[src/rtl/divider.sv]
// divider: sequential 32-bit unsigned restoring divider, one quotient bit per clock, result {remainder, quotient}
// Ports: clk; reset (async, active-low); Signal (function field, 6'b011011 = DIVU starts);
//   dividend/divisor (sampled on the start edge); dataout {rem, quo}; busy (RUN);
//   done (one-cycle pulse with new dataout); div_zero (last completed divide had divisor 0)
module divider (
  input  logic        clk,
  input  logic        reset,
  input  logic [5:0]  Signal,
  input  logic [31:0] dividend,
  input  logic [31:0] divisor,
  output logic [63:0] dataout,
  output logic        busy,
  output logic        done,
  output logic        div_zero
);
  localparam logic [5:0] DIVU = 6'b011011;
  typedef enum logic [1:0] {IDLE, RUN, DONE} state_t;
  state_t state;
  logic [31:0] rem;
  logic [31:0] quo;
  logic [31:0] dvsr;
  logic [5:0]  count;
  logic        armed;
  logic [32:0] t;
  logic [31:0] diff;
  logic        fits;
  // A fitting partial remainder minus dvsr is always below 2^32, so 32-bit subtraction is exact.
  always_comb begin
    t = {rem, quo[31]};
    fits = t >= {1'b0, dvsr};
    diff = t[31:0] - dvsr;
  end
  always_ff @(posedge clk or negedge reset) begin
    if (!reset) begin
      state <= IDLE;
      rem <= '0;
      quo <= '0;
      dvsr <= '0;
      count <= '0;
      armed <= 1'b1;
      dataout <= '0;
      div_zero <= 1'b0;
      busy <= 1'b0;
      done <= 1'b0;
    end else begin
      done <= 1'b0;
      // Re-arm whenever the start code is absent so a held DIVU yields one operation.
      if (Signal != DIVU) armed <= 1'b1;
      case (state)
        IDLE: if (Signal == DIVU && armed) begin
          rem <= '0;
          quo <= dividend;
          dvsr <= divisor;
          count <= 6'd32;
          armed <= 1'b0;
          busy <= 1'b1;
          state <= RUN;
        end
        RUN: begin
          rem <= fits ? diff : t[31:0];
          quo <= {quo[30:0], fits};
          count <= count - 6'd1;
          if (count == 6'd1) begin
            busy <= 1'b0;
            state <= DONE;
          end
        end
        DONE: begin
          dataout <= {rem, quo};
          div_zero <= dvsr == '0;
          done <= 1'b1;
          state <= IDLE;
        end
        default: state <= IDLE;
      endcase
    end
  end
endmodule
[config.mk]
export PLATFORM = asap7
export DESIGN_NAME = divider
export DESIGN_NICKNAME = d
export VERILOG_FILES = /design/src/rtl/divider.sv
export SDC_FILE = /design/constraint.sdc
export NUM_CORES = 1
export LEC_CHECK = 0
export ABC_AREA = 1
export BUFFER_PORTS_ARGS = -buffer_cell BUFx2_ASAP7_75t_R
export CAP_MARGIN = 20
export CORE_MARGIN = 1
export CORE_UTILIZATION = 40
export CORNER = BC
export CTS_CLUSTER_DIAMETER = 30
export DETAILED_ROUTE_END_ITERATION = 10
export PLACE_DENSITY = 0.65
export SLEW_MARGIN = 20
export SYNTH_ARGS = -nofsm -noshare
export SYNTH_HDL_FRONTEND = slang
export SYNTH_SLANG_ARGS = --single-unit
[constraint.sdc]
# times in ps, capacitances in fF
create_clock -name clk -period 260 [get_ports clk]
set_clock_uncertainty 10 [all_clocks]
set_input_delay 39 -clock clk [delete_from_list [all_inputs] [get_ports clk]]
set_output_delay 39 -clock clk [all_outputs]
set_load 5 [all_outputs]
==> results by group, run 1 <==
Outcome
  • Status: complete, but fails checks
  • Failing checks: setup timing

Cells and area
  • Layout area overhead: 30.4%
  • # nets final: between 1.5k and 2k
  • Share of cells above drive strength 1: 31.1%
  • Final antenna diode count: 0
  • Design area: 222 um2

Floorplanning
  • DIE HEIGHT: approximately 23 um
  • Initial Utilization: 40.2%
  • Die W: 22.6 um
  • # rows: 76
  • Die area: 511 um2
  • Area of the core: ~420 um2
  • I/O Pins: 139

Worst setup path
  • Crit-path cells: BUFx3 > XNOR2x2 > NAND2x2 > NOR2x1 > AND2x2 > AND2x4 > INVx2 > OAI21x1 > NOR2x2 > BUFx6f > NOR2x2 > OAI21x1
  • Critical Path RT: 301 ps
  • Critical path endpoint category: flip-flop
  • CP max FO: 6
  • Max incr delay on CP: 50 ps
  • Arrival time at the worst endpoint: 310 ps
  • Crit Path Class: flip-flop to flip-flop
  • Worst-path cell with the longest stage delay: DFFASRHQNx1
  • Worst Setup Start Kind: flip-flop

Place
  • Final HPWL DP: 2930 um
  • Placed Area: 198 um2
  • Placer Congestion: about 0.58
  • IO buf count: roughly 140
  • Setup Slack @ Placement: -0.110 ps

Timing
  • Slew at the pin with the worst max-slew slack: 130 ps
  • Final hold viol count: 0
  • Relative slew slack: 59.2%
  • Max-slew violation count: 0
  • Fin crit share: 103%
  • RSZ-0062 raised after global routing: true
  • Minimum clock period: 269 ps
  • Setup ws final: -9.06 ps
  • F_max: roughly 3700 MHz
  • Final setup violation count: 26

Global routing
  • Largest net degree at the start of global routing: between 60 and 70
  • Vias in the first global route: 12.3k
  • Remaining global-route overflow: 0
  • Tot GR Track Use: 9.57%
  • First-pass GRT wire length: 6200 um

Power
  • Max IR drop VDD: 0.0105 V
  • Total Power: 8400 uW
  • Leak Pwr: 0.116 uW
  • Pwr dens: between 30000 and 40000 nW/um2

Routing
  • Number of routed nets with antenna violations: 0
  • Vias: 13.2k
  • Vias per Instance: about 6.3
  • Drt total wl: 3920 um
  • DRT iter0 DRCs: around 240
  • Drt pass-1 iters: 4
  • Residual DRC: 0
  • Routed len/inst: 1.88 um

Clocking
  • H-tree level count: 4
  • TritonCTS buffer count: 17
  • Clk sinks: approximately 170
  • Clock Latency Late Sink: 70 ps
  • CTS root buffer: BUFx4
  • Clock buffer depth: 2
  • CTS tree: done
  • Clk slew on worst S/H paths: approximately 17 ps

Yosys
  • Seq cells post-synth: 172
  • YS warnings: 1
  • Synth area leaders: DFFASRHQNx1 (38%), NOR2x1 (13%), AO21x1 (8.8%), OAI21x1 (8.7%), NAND2x1 (6.8%)
  • Most common cell in the netlist: NOR2x1
  • Area leader, netlist: DFFASRHQNx1
  • Mean post-synth cell area: 0.127 um2
  • Share of the synthesized area in the top cell type: 38.4%
  • FFs w/ async S/R, synth: between 90% and 100%
  • Sequential area share after synthesis: a little under two fifths
  • Synth cell count leaders: NOR2x1 (247), INVx1 (218), DFFASRHQNx1 (172)
  • Count of cell types in the netlist: 35
  • Ys flop type: DFFASRHQNx1
  • Post-Syn Area: 170 um2
  • Synthesized instance count: 1341

Hold path
  • Hold Crit Class: input pin to flip-flop

Run
  • Maxcap violations: 0
## worst max-delay path: cells and delay by family, from the launching register on
| kind | cells | cell delay (ps) |
|---|---|---|
| AND/OR/NAND/NOR | 6 | 90 |
| XOR/XNOR | 1 | 29 |
| AO/OA/AOI/OAI | 2 | 19 |
| flip-flops | 1 | 50 |
| buffers and inverters | 3 | 44 |
## cell families (layout without fill, tap and decap cells)
| kind of cell | count (synthesis) | after routing | share of synthesized area [%] |
|---|---|---|---|
| XOR/XNOR | 67 | 67 | 6.35 |
| other | 1 | 172 | 0.0257 |
| AO/OA/AOI/OAI | 370 | 370 | 22.5 |
| flip-flops | 172 | 172 | 38.4 |
| AND/OR/NAND/NOR | 453 | 453 | 24.2 |
| buffers and inverters | 276 | 694 | 8.38 |
| adder cells (fa/ha/maj) | 2 | 2 | 0.197 |
## area by class of cell
type | instances | area, um2
Sequential cell | 172 | 65.2
Multi-Input combinational cell | 892 | 91.5
Inverter | 221 | 9.93
Timing Repair Buffer | 441 | 35.8
Tie cell | 172 | 7.52
Clock inverter | 15 | 3.82
Fill cell | 2222 | 201
Tap cell | 152 | 4.43
Clock buffer | 17 | 3.37
## cell usage in the layout (no fill, tap or decap), drive strengths merged, types with 2 or more instances in the layout
master and instances:
NAND2 137, NOR3 3, BUF 458, CKINVDC 10, AND5 4, NOR2 250, AOI21 66, AND4 7
OR3 2, AO32 3, INV 226, AND2 15, OA21 3, TIEHI 172, AO21 170, XOR2 35
XNOR2 32, NAND3 6, OAI21 126, DFFASRHQN 172, AND3 27
## state kept, by name (all words and copies together) (netlist names), 2 cells and up
register and cells:
count 6, dataout 64, dvsr 32, quo 32, rem 32, state 2
## final timing paths
check,slack (ps),from,endpoint,depth (start not counted)
hold reg to reg,29,busy,busy,1
hold / removal,4,divisor[2],dvsr[2],5
min in group asynchronous,9,reset,quo[0],4
max in group asynchronous,172,reset,dvsr[16],4
setup / recovery,-9,rem[22],rem[8],12
setup reg to reg,-9,rem[22],rem[8],12
## per-stage QoR
step	cells	TNS (ps)	hold slack [ps]	util, %
after CTS	2053	-110	0.423	51.5
after detailed placement	1855	-0.110	29.6	46.8
after floorplan	1512	0	3.21	-
after global placement	1855	0	29.8	46.8
final	2082	-105	4.21	52.5
after global routing	2082	-312	0.0261	52.5
## layer usage
layer / wire length [um] / up-vias / share of wire (%) / track usage (%)
M7: 0 / - / 0 / 0
M2: 1540 / 7306 / 39 / 22.4
M6: 0 / 0 / 0 / 0
M1: - / 5178 / - / -
M4: 328 / 91 / 8.4 / 2.65
M3: 1970 / 610 / 50 / 19.6
M5: 85 / 0 / 2.2 / 1.98
## timing repair
action / 4_1_cts / 5_1_grt
gates cloned: 3 / 0
hold buffers: 148 / 0
setup buffers: 15 / 29
endpoints found under the setup margin: 30 / 32
endpoints found under the hold margin: 98 / 0
resized for setup: 6 / 33
pin swaps: 7 / 27
## power by group
group / switching, uW / total (uW) / internal [uW]
combinational: 3220 / 5710 / 2490
clock: 486 / 911 / 426
sequential: 333 / 1780 / 1450
(Power assumes the default switching activity.)
==> inputs of run 2 (changes only) <==
--- a/config.mk
+++ b/config.mk
@@ -14,6 +14,7 @@
 export CTS_CLUSTER_DIAMETER = 30
 export DETAILED_ROUTE_END_ITERATION = 10
 export PLACE_DENSITY = 0.65
+export SKIP_CTS_REPAIR_TIMING = 1
 export SLEW_MARGIN = 20
 export SYNTH_ARGS = -nofsm -noshare
 export SYNTH_HDL_FRONTEND = slang
==> run 2 against run 1 <==
Compared with the run above: the flow still finishes with violations (setup timing); critical path depth unchanged; largest power group unchanged; register-to-register slack better by 4 ps; final cell count is 0.14% lower; worst setup slack gained 3.6 ps; clock-buffer cell count stayed put; combinational power barely moved.
==> results by group, run 2 (synthesis gave the netlist of run 1 again) <==
Outcome
  • Status: complete, but fails checks
  • Failing checks: setup timing

Global routing
  • Remaining global-route overflow: 0
  • Tot GR Track Use: 9.20%
  • Largest net degree at the start of global routing: 63
  • Vias in the first global route: 11.5k
  • First-pass GRT wire length: 5910 um

Hold path
  • Hold Crit Class: input pin to flip-flop
  • Hold Crit Start: divisor[3]

Clocking
  • CTS root buffer: BUFx4
  • Clock Latency Late Sink: about 70 ps
  • Clk slew on worst S/H paths: 15 ps
  • Clk sinks: 172
  • Clock buffer depth: 2
  • H-tree level count: 4
  • CTS tree: done
  • TritonCTS buffer count: 17

Timing
  • Minimum clock period: 265 ps
  • Max-slew violation count: 0
  • Worst Hold Slack: 6.28 ps
  • Slew at the pin with the worst max-slew slack: about 140 ps
  • Setup ws final: -5.47 ps
  • Relative slew slack: a little under three fifths
  • Final hold viol count: 0
  • Fin crit share: 102%
  • F_max: 3770 MHz
  • Setup TNS: -54.0 ps
  • Final setup violation count: 16
  • RSZ-0062 raised after global routing: true

Routing
  • Vias per Instance: 6.30
  • Drt total wl: 3890 um
  • Routed len/inst: 1.87 um
  • Drt pass-1 iters: 3
  • DRT iter0 DRCs: 256
  • Number of routed nets with antenna violations: 0
  • Vias: about 13k
  • Residual DRC: 0

Place
  • Placer Congestion: 0.584
  • Final HPWL DP: 2930 um
  • IO buf count: 138

Power
  • P_sw: a little over 4000 uW
  • Sequential Power Share: between 20% and 30%
  • Clock network power share: 10.9%
  • Leak Pwr: 0.116 uW
  • Sw Ratio: 48.3%
  • Int Pwr: about 4300 uW
  • Total Power: 8370 uW
  • Logic pwr share: 67.8%
  • Pwr dens: 37800 nW/um2
  • Max IR drop VDD: 0.0104 V

Floorplanning
  • Die W: 22.6 um
  • Initial Utilization: 40.2%
  • Die area: 511 um2
  • Area of the core: 422 um2
  • I/O Pins: 139
  • # rows: 76
  • DIE HEIGHT: 22.6 um

Worst setup path
  • CP max FO: 11
  • Crit Path Class: flip-flop to flip-flop
  • Reg2reg start: dvsr[23]
  • Critical Path RT: about 300 ps
  • Max incr delay on CP: ~50 ps
  • Worst-path cell with the longest stage delay: DFFASRHQNx1
  • CP Buf/Inv Count: 2
  • Crit-path cells: XOR2x2 > NOR2x2 > NAND2x1 > NAND2x1 > AOI21x1 > OAI21x1 > INVx1 > AOI21x1 > NOR2x2 > BUFx6f > NOR2x1 > OAI21x1
  • Worst Setup Start Kind: flip-flop
  • Arrival time at the worst endpoint: around 310 ps
  • Crit. Startpoint: dvsr[23]
  • CP delay by family, top: simple AND/OR/NAND/NOR gates
  • Critical path endpoint category: flip-flop

Cells and area
  • Share of cells above drive strength 1: between 30% and 40%
  • Most flop-heavy register: dataout
  • Most frequent cells in the layout: BUFx2 (286), NOR2x1 (233), INVx1 (206)
  • Layout area overhead: 30.4%
  • Most common cell after layout, fill and taps aside: BUFx2
  • Final antenna diode count: 0
  • # nets final: between 1.5k and 2k
  • Max FFs per register: 64

Run
  • Maxcap violations: 0
==> run 2: changes by cell type in the layout (fill, tap and decap cells not counted) <==
cell,previous run,this run
NOR2x1,235,233
NAND2x1,126,122
BUFx12f,2,1
NOR2x2,15,17
BUFx3,136,132
BUFx6f,17,18
INVx1,203,206
INVx2,18,15
BUFx2,285,286
NAND2x2,11,15
==> run 2: power groups by stage <==
| stage | clock [uW] | combinational (uW) | sequential, uW |
|---|---|---|---|
| finish | 911 | 5680 | 1780 |
| global route | 961 | 5930 | 1810 |
| CTS | 928 | 5250 | 1790 |
| detailed placement | 0 | 5230 | 1810 |
| global placement | 0 | 5200 | 1800 |
| floorplan | 0 | 4250 | 1820 |
==> run 2: final timing paths <==
path	cells past startpoint	end	slack [ps]
worst max-delay path	12	rem[6]	-5
worst min-delay path	5	dvsr[3]	6
worst max register to register	12	rem[6]	-5
worst min register to register	1	busy	30
max in group asynchronous	4	dvsr[16]	173
min in group asynchronous	4	quo[0]	9
==> run 2: layer usage <==
| layer | vias up | wire (um) | GRT usage, % |
|---|---|---|---|
| M7 | - | 0 | 0 |
| M6 | 0 | 0 | 0 |
| M5 | 0 | 78 | 2.11 |
| M4 | 90 | 317 | 2.68 |
| M3 | 599 | 1950 | 18.6 |
| M2 | 7236 | 1550 | 21.5 |
| M1 | 5172 | - | - |
==> run 2: per-stage QoR <==
stage                     util (%)  instances  area [um2]  setup WS, ps
after global placement        46.8       1855         198          1.28
final                         52.5       2079         221         -5.47
after global routing          52.5       2079         221         -11.7
after detailed placement      46.8       1855         198        -0.110
after floorplan                  -       1512         177          2.65
after CTS                     48.5       1887         205         -8.30
==> run 2: layout make-up <==
type / instances / area (um2)
inverters: 221 / 9.89
fillers: 2214 / 201
tie cells: 172 / 7.52
well taps: 152 / 4.43
clock buffers: 17 / 3.37
clock inverters: 15 / 3.82
multi-input cells: 892 / 91.9
repair buffers: 438 / 35.4
flip-flops and latches: 172 / 65.2
==> run 2: worst min-delay path, delay by kind of cell <==
kind                   cells  cell delay (ps)
buffers and inverters      3               34
and+or+nand+nor            1               12
AOI/OAI and AO/OA          1               13
==> inputs of run 3 (changes only) <==
--- a/config.mk
+++ b/config.mk
@@ -8,12 +8,10 @@
 export ABC_AREA = 1
 export BUFFER_PORTS_ARGS = -buffer_cell BUFx2_ASAP7_75t_R
 export CAP_MARGIN = 20
-export CORE_MARGIN = 1
 export CORE_UTILIZATION = 40
 export CORNER = BC
 export CTS_CLUSTER_DIAMETER = 30
 export DETAILED_ROUTE_END_ITERATION = 10
-export PLACE_DENSITY = 0.65
 export SKIP_CTS_REPAIR_TIMING = 1
 export SLEW_MARGIN = 20
 export SYNTH_ARGS = -nofsm -noshare
==> run 3 against run 2 <==
Compared with the run above: the run still ends with setup timing unresolved; first-iteration DRC count down 41%; sequential share of layout area grew 0.22 points; final area fell by 0.75%; final cell count hardly changed; hold slack got worse by 2.5 ps; global-route usage grew 0.19 points; die area is the same; maximum frequency down 0.52%; sequential power is essentially flat.
==> results by group, run 3 (synthesis gave the netlist of run 1 again) <==
Outcome
  • Status: complete, but fails checks
  • Failing checks: setup timing

Clocking
  • H-tree level count: 4
  • Clock Latency Late Sink: 70 ps
  • Clk slew on worst S/H paths: 16 ps
  • CTS tree: done
  • CTS root buffer: BUFx4
  • Clk sinks: 172
  • Clock buffer depth: 2
  • TritonCTS buffer count: 17

Power
  • Logic pwr share: 67.3%
  • Leak Pwr: 0.115 uW
  • Max IR drop VDD: 0.00956 V
  • Sequential Power Share: 21.7%
  • Total Power: 8220 uW
  • Int Pwr: 4290 uW
  • Sw Ratio: 47.9%
  • Pwr dens: 37400 nW/um2
  • Clock network power share: ~11%
  • P_sw: 3940 uW

Routing
  • DRT iter0 DRCs: 152
  • Vias: 13.0k
  • Drt pass-1 iters: 4
  • Residual DRC: 0
  • Routed len/inst: 1.92 um
  • Number of routed nets with antenna violations: 0
  • Drt total wl: around 4000 um
  • Vias per Instance: 6.27

Place
  • Setup Slack @ Placement: 0.244 ps
  • Final HPWL DP: 3000 um
  • IO buf count: 138
  • Placed Area: approximately 200 um2
  • Placed cells: 1879
  • Placer Congestion: 0.585

Floorplanning
  • Die area: 511 um2
  • DIE HEIGHT: between 20 and 25 um
  • Die W: ~23 um
  • Initial Utilization: between 40 and 50%
  • I/O Pins: 139
  • Area of the core: 422 um2
  • # rows: 76

Worst setup path
  • Max incr delay on CP: between 40 and 50 ps
  • Arrival time at the worst endpoint: approximately 300 ps
  • R2R Setup Slk: -7 ps
  • Critical path endpoint category: flip-flop
  • Worst-path cell with the longest stage delay: DFFASRHQNx1
  • Worst Setup Start Kind: flip-flop
  • Crit-path cells: XNOR2x2 > NAND2x1 > INVx2 > NAND2x1 > NOR2x1 > AND2x4 > INVx1 > OAI21x1 > NOR2x2 > BUFx6f > NOR2x1 > OAI21x1
  • CP max FO: 9
  • CP delay by family, top: simple AND/OR/NAND/NOR gates
  • Crit Path Class: flip-flop to flip-flop
  • CP Buf/Inv Count: 3
  • Critical Path RT: 301 ps

Global routing
  • Remaining global-route overflow: 0
  • Largest net degree at the start of global routing: 45
  • Tot GR Track Use: 9.38%
  • First-pass GRT wire length: 5990 um
  • Vias in the first global route: 11.4k

Cells and area
  • Final antenna diode count: 0
  • Most flop-heavy register: dataout
  • Layout area overhead: 29.4%
  • Max FFs per register: between 60 and 70
  • # nets final: 1989
  • Design area: 220 um2
  • Most common cell after layout, fill and taps aside: BUFx2
  • Share of cells above drive strength 1: 30.1%
  • Post-Layout Cell Count: 2081
  • Most frequent cells in the layout: BUFx2 (298), NOR2x1 (241), INVx1 (213)
  • Post-Route Utilization: 52.1%
  • Fillers: 2337

Timing
  • Final setup violation count: 30
  • Relative slew slack: 55.8%
  • Minimum clock period: 267 ps
  • Slew at the pin with the worst max-slew slack: about 140 ps
  • Fin crit share: 103%
  • F_max: 3750 MHz
  • Final hold viol count: 0
  • Max-slew violation count: 0
  • RSZ-0062 raised after global routing: true
  • Setup ws final: -6.85 ps

Hold path
  • Hold Crit Class: input pin to asynchronous set/reset pin

Run
  • Maxcap violations: 0
run 3: cell types whose count changed in the layout (fill, tap and decap cells not counted), moves of 2 or more:
cell / change
BUFx2: +12
BUFx3: -7
BUFx6f: -2
CKINVDCx8: -4
INVx1: +7
INVx2: -7
NAND2x1: +8
NAND2x2: -8
NOR2x1: +8
NOR2x2: -8
run 3: worst reg2reg max path, stage delays in order (launching register included):
cell and delay, ps:
DFFASRHQNx1 48, XNOR2x2 35, NAND2x1 18, INVx2 12, NAND2x1 13, NOR2x1 14, AND2x4 17, INVx1 9
OAI21x1 10, NOR2x2 17, BUFx6f 21, NOR2x1 14, OAI21x1 10
run 3: final timing paths:
kind | startpoint | end | cells after the start
max in group asynchronous | reset | dataout[31] | 4
worst min-delay path | reset | dvsr[29] | 3
worst max-delay path | dvsr[8] | rem[25] | 12
worst max register to register | dvsr[8] | rem[25] | 12
min in group clk | dividend[0] | quo[0] | 5
worst min register to register | busy | busy | 1
run 3: power by group through the flow:
stage / sequential [uW] / clock (uW) / combinational [uW]
5_1_grt: 1810 / 958 / 5770
3_5_place_dp: 1810 / 0 / 5350
4_1_cts: 1790 / 927 / 5370
2_1_floorplan: 1820 / 0 / 4250
6_report: 1780 / 910 / 5530
3_3_place_gp: 1810 / 0 / 5340
run 3: per-stage QoR:
step / hold slack, ps / TNS (ps)
5_1_grt: -0.296 / -416
4_1_cts: -35.7 / -96.8
3_3_place_gp: 29.8 / 0
2_1_floorplan: 3.21 / 0
6_report: 3.77 / -129
3_5_place_dp: 30.1 / 0
run 3: area by class of cell:
type                    instances  area, um2  share of cell area, %
repair buffers                440       35.3                   16.1
multi-input cells             892       90.9                   41.3
clock buffers                  20       3.85                   1.75
inverters                     221       9.78                   4.45
clock inverters                12       2.87                   1.31
tie cells                     172       7.52                   3.42
flip-flops and latches        172       65.2                   29.7
well taps                     152       4.43                   2.02
run 3: per-layer routing:
layer,vias up,global-route usage (%),wire (um)
M2,7199,22.2,1600
M4,99,2.91,301
M6,0,0,4
M7,-,0,0
M3,567,18.8,1990
M5,2,1.88,93
M1,5174,-,-
